## src/rtl/sanity_if.sv

```systemverilog
// Host/timer-side signals of the sanity timer arming controller.
// master: host and timer side; slave: the controller (sanity_ctrl).
interface sanity_if #(
    parameter int CNT_W = 4
);
    logic             csr_se;
    logic [2:0]       sw_sanity;
    logic             kick_tgl;
    logic             tmr_out;
    logic             tmr_ena;
    logic [2:0]       tmr_sanity;
    logic             kick_ack_tgl;
    logic             fired;
    logic [CNT_W-1:0] fire_cnt;

    modport master (
        output csr_se, sw_sanity, kick_tgl, tmr_out,
        input  tmr_ena, tmr_sanity, kick_ack_tgl, fired, fire_cnt
    );

    modport slave (
        input  csr_se, sw_sanity, kick_tgl, tmr_out,
        output tmr_ena, tmr_sanity, kick_ack_tgl, fired, fire_cnt
    );
endinterface

```

## src/rtl/sanity_ctrl.sv

```systemverilog
// sanity_ctrl: arms, kicks and rearms the DELQA sanity timer in the sanity_clk domain.
// Optional macro SANITY_LOCK_EN: once armed, only rst can return the block to DIS.
module sanity_ctrl #(
    parameter int HOLDOFF = 2,
    parameter int CNT_W   = 4
) (
    input  logic    sanity_clk,
    input  logic    rst,
    sanity_if.slave bus
);
    localparam int HOLD_W = (HOLDOFF > 1) ? $clog2(HOLDOFF) : 1;

    typedef enum logic [1:0] {
        DIS    = 2'd0,
        ARM    = 2'd1,
        RELOAD = 2'd2,
        FIRED  = 2'd3
    } state_t;

    state_t            state, state_nx;
    logic              se_m, se_s, kt_m, kt_s, to_m, to_s;
    logic [1:0]        blank, blank_nx;
    logic [HOLD_W-1:0] hold, hold_nx;
    logic              tmr_ena, tmr_ena_nx;
    logic [2:0]        tmr_sanity, tmr_sanity_nx;
    logic              kick_ack_tgl, kick_ack_tgl_nx;
    logic              fired, fired_nx;
    logic [CNT_W-1:0]  fire_cnt, fire_cnt_nx;
    logic              kick_pend;
    logic              se_drop;

    function automatic logic [CNT_W-1:0] sat_inc(input logic [CNT_W-1:0] v);
        return (&v) ? v : v + CNT_W'(1);
    endfunction

    assign kick_pend = (kt_s != kick_ack_tgl);

`ifdef SANITY_LOCK_EN
    assign se_drop = 1'b0;
`else
    assign se_drop = ~se_s;
`endif

    // Next-state and registered-output decode
    always_comb begin
        state_nx        = state;
        blank_nx        = blank;
        hold_nx         = hold;
        tmr_sanity_nx   = tmr_sanity;
        kick_ack_tgl_nx = kick_ack_tgl;
        fired_nx        = fired;
        fire_cnt_nx     = fire_cnt;

        case (state)
            DIS: begin
                tmr_sanity_nx = bus.sw_sanity;
                if (kick_pend) kick_ack_tgl_nx = kt_s;
                if (se_s) begin
                    state_nx = ARM;
                    blank_nx = 2'd2;
                end
            end
            ARM: begin
                // blank masks to_s left over from before the timer was enabled
                if (blank != 2'd0) blank_nx = blank - 2'd1;
                if (se_drop) begin
                    state_nx = DIS;
                end else if (kick_pend) begin
                    kick_ack_tgl_nx = kt_s;
                    state_nx        = RELOAD;
                end else if (blank == 2'd0 && !to_s) begin
                    state_nx    = FIRED;
                    fired_nx    = 1'b1;
                    fire_cnt_nx = sat_inc(fire_cnt);
                    hold_nx     = '0;
                end
            end
            RELOAD: begin
                if (se_drop) begin
                    state_nx = DIS;
                end else begin
                    state_nx = ARM;
                    blank_nx = 2'd2;
                end
            end
            FIRED: begin
                if (kick_pend) kick_ack_tgl_nx = kt_s;
                hold_nx = hold + HOLD_W'(1);
                if (se_drop) begin
                    state_nx = DIS;
                end else if (hold == HOLD_W'(HOLDOFF - 1)) begin
                    state_nx = RELOAD;
                end
            end
            default: state_nx = DIS;
        endcase

        if (state_nx == DIS) fired_nx = 1'b0;
        tmr_ena_nx = (state_nx == ARM) || (state_nx == FIRED);
    end

    // Synchronisers and state/output registers
    always_ff @(posedge sanity_clk) begin
        if (rst) begin
            se_m         <= 1'b0;
            se_s         <= 1'b0;
            kt_m         <= 1'b0;
            kt_s         <= 1'b0;
            to_m         <= 1'b0;
            to_s         <= 1'b0;
            state        <= DIS;
            blank        <= 2'd0;
            hold         <= '0;
            tmr_ena      <= 1'b0;
            tmr_sanity   <= 3'b000;
            kick_ack_tgl <= 1'b0;
            fired        <= 1'b0;
            fire_cnt     <= '0;
        end else begin
            se_m         <= bus.csr_se;
            se_s         <= se_m;
            kt_m         <= bus.kick_tgl;
            kt_s         <= kt_m;
            to_m         <= bus.tmr_out;
            to_s         <= to_m;
            state        <= state_nx;
            blank        <= blank_nx;
            hold         <= hold_nx;
            tmr_ena      <= tmr_ena_nx;
            tmr_sanity   <= tmr_sanity_nx;
            kick_ack_tgl <= kick_ack_tgl_nx;
            fired        <= fired_nx;
            fire_cnt     <= fire_cnt_nx;
        end
    end

    assign bus.tmr_ena      = tmr_ena;
    assign bus.tmr_sanity   = tmr_sanity;
    assign bus.kick_ack_tgl = kick_ack_tgl;
    assign bus.fired        = fired;
    assign bus.fire_cnt     = fire_cnt;
endmodule
```

## src/flat_wrapper.sv

```systemverilog
// flat-port wrapper written by rule: the top's interface ports become plain ports
module sanity_ctrl_flat 
#(
    parameter int HOLDOFF = 2,
    parameter int CNT_W   = 4
)
  (sanity_clk, rst, bus_csr_se, bus_sw_sanity, bus_kick_tgl, bus_tmr_out, bus_tmr_ena, bus_tmr_sanity, bus_kick_ack_tgl, bus_fired, bus_fire_cnt);
  sanity_if #(.CNT_W(CNT_W)) bus_i ();
  input  logic sanity_clk;
  input  logic rst;
  input wire logic [$bits(bus_i.csr_se)-1:0] bus_csr_se;
  input wire logic [$bits(bus_i.sw_sanity)-1:0] bus_sw_sanity;
  input wire logic [$bits(bus_i.kick_tgl)-1:0] bus_kick_tgl;
  input wire logic [$bits(bus_i.tmr_out)-1:0] bus_tmr_out;
  output wire logic [$bits(bus_i.tmr_ena)-1:0] bus_tmr_ena;
  output wire logic [$bits(bus_i.tmr_sanity)-1:0] bus_tmr_sanity;
  output wire logic [$bits(bus_i.kick_ack_tgl)-1:0] bus_kick_ack_tgl;
  output wire logic [$bits(bus_i.fired)-1:0] bus_fired;
  output wire logic [$bits(bus_i.fire_cnt)-1:0] bus_fire_cnt;
  assign bus_i.csr_se = bus_csr_se;
  assign bus_i.sw_sanity = bus_sw_sanity;
  assign bus_i.kick_tgl = bus_kick_tgl;
  assign bus_i.tmr_out = bus_tmr_out;
  assign bus_tmr_ena = bus_i.tmr_ena;
  assign bus_tmr_sanity = bus_i.tmr_sanity;
  assign bus_kick_ack_tgl = bus_i.kick_ack_tgl;
  assign bus_fired = bus_i.fired;
  assign bus_fire_cnt = bus_i.fire_cnt;
  sanity_ctrl #(.HOLDOFF(HOLDOFF), .CNT_W(CNT_W)) u_core (.sanity_clk(sanity_clk), .rst(rst), .bus(bus_i));
endmodule
```

## config.mk

```make
export PLATFORM = asap7
export DESIGN_NAME = sanity_ctrl_flat
export DESIGN_NICKNAME = d
export VERILOG_FILES = /design/src/rtl/sanity_if.sv /design/src/rtl/sanity_ctrl.sv /design/src/flat_wrapper.sv
export SDC_FILE = /design/constraint.sdc
export NUM_CORES = 1
export LEC_CHECK = 0
export BUFFER_PORTS_ARGS = -buffer_cell BUFx2_ASAP7_75t_R
export CAP_MARGIN = 10
export CORE_MARGIN = 1
export CORE_UTILIZATION = 45
export CORNER = BC
export DETAILED_ROUTE_END_ITERATION = 10
export GPL_TIMING_DRIVEN = 0
export MAX_ROUTING_LAYER = M5
export PLACE_DENSITY_LB_ADDON = 0.3
export SETUP_SLACK_MARGIN = 15.0
export SLEW_MARGIN = 10
export SYNTH_ARGS = -nofsm -noshare
export SYNTH_HDL_FRONTEND = slang
export SYNTH_SLANG_ARGS = --single-unit
```

## constraint.sdc

```tcl
# times in ps, capacitances in fF
create_clock -name sanity_clk -period 376 [get_ports sanity_clk]
set_clock_uncertainty 5 [all_clocks]
set_input_delay 75.2 -clock sanity_clk [delete_from_list [all_inputs] [get_ports sanity_clk]]
set_output_delay 75.2 -clock sanity_clk [all_outputs]
set_load 1 [all_outputs]
```

---- Word-level counts from Yosys, hierarchy flattened ----
Cells that the tools add are included.
cells by class
  add/sub/neg operators ................... 3
  multiply operators ...................... 0
  div/mod/pow operators ................... 0
  order comparisons ....................... 0
  equality and inequality tests ........... 11
  shifts and indexed selects .............. 0
  muxes and demuxes ....................... 18
  bitwise logic cells ..................... 2
  reductions and logical operators ........ 19
operator list
  kind                                                   count
  two-way mux 2 bit                                      8
  AND reduction 4 bit                                    3
  inequality test 2 x 1 -> 1 bit, second input constant  4
  one-hot mux 2 bit (4 select lines)                     1
  == test 2 bit, second input constant                   3
  zero test 2 bit                                        3
  two-way mux 1 bit                                      6
  nonzero test 2 bit                                     3
  OR reduction 2 bit                                     3
  AND reduction 5 bit                                    1
  adder 4 x 1 -> 4 bit, second input constant            1
  == test 2 x 1 -> 1 bit, second input constant          2
  one-hot mux 1 bit (2 select lines)                     2
  one-hot mux 2 bit (2 select lines)                     1
  AND reduction 3 bit                                    1
  nonzero test 3 bit                                     1
  inequality test 2 bit, second input constant           1
  NOT 1 bit                                              2
  AND reduction 2 bit                                    1
  subtractor 2 x 1 -> 2 bit, second input constant       1
  adder 1 bit, second input constant                     1
  logical AND 1 bit                                      1
  zero test 1 bit                                        1
  logical OR 1 bit                                       1
  inequality test 1 bit                                  1
word-level totals
  register bits after elaboration ......... 21
  bits in latches ......................... 0
  bits in writable memories ............... 0
  ROM bits ................................ 0
  bits of input ports ..................... 8
  memories kept ........................... 0

---- Depth between registers and ports, before layout ----
Gate-level depths: netlist of the first run.
  word-level depth ........................ 8
  depth in mapped cells ................... 6
  mapped depth without buffers ............ 4

---- Least setup slack after synthesis of the first run ----
Ideal clock, no wire load.
  path kind ............................... reg-to-reg
  from .................................... reg u_core.kt_s
  to ...................................... reg u_core.fire_cnt[2], in the netlist u_core.bus.fire_cnt[2]
  library setup time ...................... 10.1 ps
  arrival ................................. 172.8 ps
  required time ........................... 360.9 ps
  slack ................................... 188.1 ps
  stages on the path, launching flop included .. 6
  path buffers ............................ 1
  cell sequence ........................... DFFHQNx1 XOR2x2 OR5x1 BUFx6f OR5x1 OA211x2
on the way
  longest elaborated chain between the ends .. 3
RTL lines
  item                           line                source
  start: declaration             sanity_ctrl.sv:21   logic se_m, se_s, kt_m, kt_s, to_m, to_s;
  start signal: assignment       sanity_ctrl.sv:123  kt_s <= kt_m;
  inequality test 1 bit          sanity_ctrl.sv:36   assign kick_pend = (kt_s != kick_ack_tgl);
  NOT 1 bit (no line)            -
  AND reduction 5 bit (no line)  -
  end signal: assignment         sanity_ctrl.sv:133  fire_cnt <= fire_cnt_nx;
  end: declaration               sanity_ctrl.sv:28   logic [CNT_W-1:0] fire_cnt, fire_cnt_nx;
Every way passes these cells.
A chain may end at the register's enable or synchronous reset.

---- Worst setup path after layout of the first run ----
  from .................................... reg u_core.tmr_ena, in the netlist u_core.bus.tmr_ena
  to ...................................... out bus_tmr_ena
RTL lines
  item                      line                source
  start: declaration        sanity_ctrl.sv:24   logic tmr_ena, tmr_ena_nx;
  start signal: assignment  sanity_ctrl.sv:129  tmr_ena <= tmr_ena_nx;
  end: declaration          flat_wrapper.sv:15  output wire logic [$bits(bus_i.tmr_ena)-1:0] bus_tmr_ena;
No word-level cell between the ends.

==> metrics.yaml, run 1 <==
sta:
  final_max_slew_viol_count: 0
  tns_ps: 0
  rsz0062_at_grt: "false"
  finalSetupViolations: 0
  fin_crit_sh_pct: 57.0
  maxSlewHeadroom_pct: 87.3
  hold_viol: 0
  period_minus_slack_ps: 214
  tightest_slew_ps: 40.6
  fin_hold_ws_ps: 26.9
  clock.fmax_mhz: 4670
grt:
  grt_overflow: 0
  track_usage_pct: 5.81
  grt_pass1_wl_um: 295
  grt_max_degree: 13
  grt_pass1_vias: 758
clock_network:
  numCtsBuffers: 3
  path_clk_slew_ps: 26
  cts_sinks: 20
  cts_root_buffer: "BUFx2"
  cts_setup_buffers: 0
  ctsLongestPathBuffers: 2
  cts_tree: "built"
  cts_resized: 0
  clock_latency_ps: 35
  cts_htree_levels: 1
  hold_buffers: 0
routing:
  dr_total_vias: 812
  drcViolationCount: 0
  viasPerCell: 5.31
  dr.pass1.iters: 2
  totalWireLength_um: 172
  wire_per_inst_um: 1.12
  ant_nets: 0
  drt_iter0_markers: 18
cells_and_area:
  area_growth_pct: 20.5
  final_cell_area_um2: 15.1
  drive_above_1_share_pct: 39.1
  n_antenna_cell: 0
  final_nets: 124
  final_cell_count_no_fill: 153
setup_path:
  regToRegSetupSlack_ps: 184
  cpPeakStageDelay_ps: 38
  cp-start-kind: "flop"
  slowest_stage: "DFFHQNx1"
  r2r_cells: 5
  worstPathMaxFanout: 7
  arrival_ps: 134
  r2r-start: "u_core.kt_s$_SDFF_PP0_"
  cpMostUsedCell: "BUFx2"
  critPathKind: "flop to primary output"
  cp.required_ps: 296
  r2r-end: "u_core.bus.fire_cnt[2]$_SDFFE_PP0P_"
  cp-startpoint: "u_core.bus.tmr_ena$_SDFF_PP0_"
  crit_chain: "BUFx2 -> INVx1 -> BUFx2"
  endpoint_kind: "primary output"
floorplan:
  start_util_pct: 46.6
  die_h_um: 7.28
  ios: 18
  die_w_um: 7.28
  core-area_um2: 26.9
  dieArea_um2: 52.9
  rows: 19
min_path:
  holdPathEnd: "u_core.kt_s$_SDFF_PP0_"
  hold_path_depth: 1
  hp-start: "u_core.kt_m$_SDFF_PP0_"
  hp-class: "flop to flop"
logic_synthesis:
  synth_largest_area_cell: "DFFHQNx1"
  syn_inst: 95
  syn_avg_cell_area_um2: 0.132
  synth_common_cells: "DFFHQNx1, INVx1, NAND2x1, BUFx2"
  synth_cell_type_count: 21
  synth_nets: 103
  synth_warnings: 1
  syn_area_um2: 12.5
  synth_flop_cell: "DFFHQNx1"
  synth_area_leaders: "DFFHQNx1, NAND2x1, OA211x2"
  async_flop_share_pct: 0
  yosys.area.top_type_share_pct: 46.6
  yosysMostFrequentCell: "DFFHQNx1"
  ys_seq_area_share_pct: 46.6
  ys_ff_latch: 20
place:
  place_congestion: 0.515
  dp_cells: 149
  numPortBuffers: 16
  hpwl_um: 139
  dpl_cell_area_um2: 14.8
power:
  leakage_nw: 9.12
  p_per_area_nw_per_um2: 8930
  vdd_drop_max_mv: 3.55
status:
  status: "finished, final reports clean"
run:
  cap_violations: 0
## sequential cells by signal, summed over array words and instances (netlist names)
name	count
u_core.blank	2
u_core.bus.fire_cnt	4
u_core.bus.fired	1
u_core.bus.kick_ack_tgl	1
u_core.bus.tmr_ena	1
u_core.bus.tmr_sanity	3
u_core.hold	1
u_core.kt_m	1
u_core.kt_s	1
u_core.se_m	1
u_core.se_s	1
u_core.state	1
u_core.to_m	1
u_core.to_s	1
## worst max-delay path by stage
stage / endpoint / cells after the start
finish: bus_tmr_ena / 3
global route: bus_tmr_ena / 3
CTS: bus_tmr_ena / 3
detailed placement: u_core.bus.fire_cnt[2]$_SDFFE_PP0P_ / 5
global placement: u_core.bus.fire_cnt[2]$_SDFFE_PP0P_ / 5
floorplan: u_core.bus.fire_cnt[2]$_SDFFE_PP0P_ / 5
## critical path, delay by kind of cell, from the launching register on
kind | cells | cell delay (ps)
buffers and inverters | 3 | 60
DFF | 1 | 38
## cell type report
cell class / count / area [um^2]
plain buffers: 8 / 0.656
inverters: 14 / 0.612
repair buffers: 16 / 1.17
well taps: 38 / 1.11
fillers: 150 / 11.8
flip-flops and latches: 20 / 5.83
clock buffers: 3 / 0.219
multi-input cells: 53 / 5.42
clock inverters: 1 / 0.0729
## routing by layer
layer	GRT usage (%)	vias to the layer above	routed length, um	share of wire (%)
M1	-	346	-	-
M2	9.32	420	71	41
M3	7.95	27	78	45
M4	2.52	19	11	6.4
M5	2.33	0	11	6.4
M6	-	0	0	0
M7	-	-	0	0
## through the flow
stage | power [W] | worst slack (ps) | utilization [%]
after floorplan | 0.0000961 | 188 | -
after global placement | 0.0000993 | 184 | 55.1
after detailed placement | 0.0000994 | 181 | 55.1
after CTS | 0.000136 | 161 | 56.2
after global routing | 0.000139 | 156 | 56.2
final | 0.000135 | 162 | 56.2
## cell families (layout without fill, tap and decap cells)
family / Yosys count / in the layout / share of synthesized area, %
xor+xnor: 1 / 1 / 1.28
simple gates: 33 / 33 / 25.5
buf+inv: 22 / 42 / 10.1
flops: 20 / 20 / 46.6
compound gates: 19 / 19 / 16.5
## layout by cell type (no fill, tap or decap)
master,instances
BUFx2,26
AND2x2,4
OAI22x1,1
OR3x1,3
NOR2x1,6
OR2x2,1
AO21x1,4
OR5x1,2
NOR3x1,1
BUFx6f,1
OAI21x1,1
OA21x2,4
INVx3,1
XOR2x2,1
INVx1,14
AND3x1,4
DFFHQNx1,20
OA211x2,6
AOI21x1,3
NAND3x1,2
OR4x2,1
NAND2x1,9
## power by group
| part | total [W] | leakage (nW) | internal (W) | switching [W] |
|---|---|---|---|---|
| registers | 0.0000834 | 3.26 | 0.0000818 | 0.00000163 |
| logic | 0.0000128 | 5.68 | 0.00000685 | 0.00000597 |
| clock network | 0.0000385 | 0.179 | 0.0000124 | 0.0000261 |
(Power assumes the default switching activity.)
==> run 2: changes to the inputs <==
--- a/config.mk
+++ b/config.mk
@@ -5,6 +5,7 @@
 export SDC_FILE = /design/constraint.sdc
 export NUM_CORES = 1
 export LEC_CHECK = 0
+export ABC_AREA = 1
 export BUFFER_PORTS_ARGS = -buffer_cell BUFx2_ASAP7_75t_R
 export CAP_MARGIN = 10
 export CORE_MARGIN = 1
==> constraint.sdc (replaced) <==
# times in ps, capacitances in fF
create_clock -name sanity_clk -period 220 [get_ports sanity_clk]
set_clock_uncertainty 5 [all_clocks]
set_input_delay 44 -clock sanity_clk [delete_from_list [all_inputs] [get_ports sanity_clk]]
set_output_delay 44 -clock sanity_clk [all_outputs]
set_load 1 [all_outputs]
==> run 2 against run 1 <==
Net effect: global-route usage fell by 0.21 points; cell count rose by 3.9%; sequential power rose by 73%; critical endpoint unchanged.
==> metrics.yaml, run 2 <==
clock_network:
  clock_latency_ps: 33  # -2 ps
  cts_tree: "built"
  hold_buffers: 0  # unchanged
  cts_sinks: 20  # unchanged
  cts_root_buffer: "BUFx2"
  cts_htree_levels: 1  # unchanged
  cts_resized: 0  # unchanged
  ctsLongestPathBuffers: 2  # unchanged
  numCtsBuffers: 3  # unchanged
  cts_setup_buffers: 0  # unchanged
  path_clk_slew_ps: 24  # -2 ps
floorplan:
  die_h_um: 7.47  # +2.7%
  start_util_pct: 48.6  # +2.0 points
  dieArea_um2: 55.8  # +5.5%
  ios: 18  # unchanged
  rows: 19  # unchanged
  die_w_um: 7.47  # +2.7%
  core-area_um2: 27.7  # +3.1%
logic_synthesis:
  ys_seq_area_share_pct: 43.3  # -3.3 points
  syn_area_um2: 13.5  # +7.6%
  synth_largest_area_cell: "DFFHQNx1"
  syn_inst: 102  # +7.4%
  synth_area_leaders: "DFFHQNx1, NAND2x1, INVx1"
  yosysMostFrequentCell: "DFFHQNx1"
  yosys.area.top_type_share_pct: 43.3  # -3.3 points
  synth_flop_cell: "DFFHQNx1"
  syn_avg_cell_area_um2: 0.132  # +0.19%
  synth_nets: 110  # +6.8%
  async_flop_share_pct: 0  # unchanged
  synth_warnings: 1  # unchanged
  synth_common_cells: "DFFHQNx1, INVx1, NAND2x1, NOR2x1, AND2x2"
  synth_cell_type_count: 26  # +24%
  ys_ff_latch: 20  # unchanged
cells_and_area:
  post-route-util_pct: 57.6  # +1.5 points
  area.sequential_um2: 5.83  # unchanged
  regMostFlops: "u_core.bus.fire_cnt"
  area_growth_pct: 18.5
  final_nets: 131  # +5.6%
  multiInputGateArea_um2: 6.55  # +21%
  largest_reg_flops: 4  # unchanged
  fillCellCount: 160  # +6.7%
  drive_above_1_share_pct: 37.2  # -1.9 points
  final_cell_mix: "BUFx2, DFFHQNx1, INVx1, NAND2x1, NOR2x1"
  largest_registers: "u_core.bus.fire_cnt (4), u_core.bus.tmr_sanity (3), u_core.blank (2)"
  n_antenna_cell: 0  # unchanged
place:
  numPortBuffers: 16  # unchanged
  hpwl_um: 150  # +7.5%
  place_congestion: 0.518  # +0.58%
  preCtsSetupSlack_ps: 62.8  # -118 ps
sta:
  fin_crit_sh_pct: 77.0
  clock.fmax_mhz: 5910
  period_minus_slack_ps: 169
  rsz0062_at_grt: "false"
  final_max_slew_viol_count: 0  # unchanged
  finalSetupViolations: 0  # unchanged
  tightest_slew_ps: 51.0  # +10.4 ps
  maxSlewHeadroom_pct: 84.1  # -3.2 points
  tns_ps: 0  # unchanged
  hold_viol: 0  # unchanged
  setup_ws_ps: 50.7  # -111 ps
setup_path:
  arrival_ps: 120  # -14 ps
  cp_num_cells: 2  # -1
  cp.required_ps: 171  # -125 ps
  endpoint_kind: "primary output"
  slowest_stage: "DFFHQNx1"
  cp-start-kind: "flop"
  cp_top_family: "flip-flops"
  r2r_cells: 6  # +1
  critPathBufInv: 2  # -1
  worstPathMaxFanout: 5  # -2
  crit_chain: "INVx5 -> BUFx2"
  r2r-start: "u_core.bus.tmr_ena$_SDFF_PP0_"
  cp-startpoint: "u_core.bus.tmr_ena$_SDFF_PP0_"
  cpPeakStageDelay_ps: 58  # +19 ps
  critPathKind: "flop to primary output"
routing:
  totalWireLength_um: 182  # +5.8%
  drt_iter0_markers: 25  # +7
  wire_per_inst_um: 1.14  # +1.8%
  drcViolationCount: 0  # unchanged
  ant_nets: 0  # unchanged
  viasPerCell: 5.08  # -4.2%
  dr.pass1.iters: 2  # unchanged
  dr_total_vias: 808  # -0.49%
power:
  vdd_drop_max_mv: 4.96  # +40%
  p_sw_w: 0.0000569  # +69%
  p_total_w: 0.000228  # +69%
  swShare_pct: 25.0  # -0.043 points
  sequentialPowerShare_pct: 63.3  # +1.4 points
  combPwrFrac_pct: 10.9  # +1.4 points
  clkPwrFrac_pct: 25.8  # -2.8 points
  leakage_nw: 9.74  # +6.9%
  intPower_w: 0.000171  # +69%
  p_per_area_nw_per_um2: 14300  # +60%
min_path:
  hold_path_depth: 2  # +1
  hp-start: "bus_tmr_out"
  hp-class: "input port to flop"
grt:
  track_usage_pct: 5.60  # -0.21 points
  grt_pass1_wl_um: 332  # +13%
  grt_pass1_vias: 854  # +13%
  grt_overflow: 0  # unchanged
  grt_max_degree: 11  # -2
status:
  status: "finished, final reports clean"
run:
  cap_violations: 0  # unchanged
==> run 2: changes by cell type in the layout (fill, tap and decap cells not counted), sizes merged, moves of 3 or more <==
cell   delta
BUF       -6
INV       +4
NOR2      +4
OAI21     +4
NAND2     +3
==> run 2: logic make-up (layout without fill, tap and decap cells) <==
logic type | after synthesis | in the layout | synth area share (%)
and+or+nand+nor | 39 | 39 | 29.3
xor gates and xnor gates | 2 | 2 | 2.49
AOI/OAI and AO/OA | 20 | 20 | 16.8
buffers and inverters | 21 | 40 | 8.12
DFF | 20 | 20 | 43.3
==> run 2: power by group through the flow <==
stage	registers, W	clock network (W)	logic [W]
finish	0.000144	0.0000588	0.0000249
global placement	0.000149	0	0.0000250
floorplan	0.000149	0	0.0000193
detailed placement	0.000149	0	0.0000251
global route	0.000144	0.0000626	0.0000263
CTS	0.000144	0.0000598	0.0000252
==> run 2: cell type report <==
| type | instances | area share, % |
|---|---|---|
| Inverter | 19 | 5.84 |
| Buffer | 2 | 1.00 |
| Timing Repair Buffer | 16 | 7.31 |
| Clock buffer | 3 | 1.37 |
| Tap cell | 38 | 6.94 |
| Sequential cell | 20 | 36.5 |
| Multi-Input combinational cell | 61 | 41.0 |
==> run 2: final timing paths <==
path,endpoint,slack (ps)
max reg2reg,u_core.bus.fire_cnt[0]$_SDFFE_PP0P_,64
min,u_core.to_m$_SDFF_PP0_,15
max,bus_tmr_ena,51
min reg2reg,u_core.kt_s$_SDFF_PP0_,29
==> run 2: per-layer routing <==
metal | GRT usage (%) | wire length (um) | vias up
M7 | - | 0 | -
M6 | - | 0 | 0
M5 | 1.33 | 6 | 0
M4 | 1.30 | 7 | 11
M3 | 8.79 | 87 | 24
M2 | 9.44 | 80 | 416
M1 | - | - | 357
==> run 2: through the flow <==
step	area, um^2	hold WS [ps]	instances
after global placement	15.7	28.0	156
after detailed placement	15.7	28.2	156
final	16.0	14.8	159
after floorplan	13.5	27.7	102
after CTS	16.0	14.5	159
after global routing	16.0	13.7	159
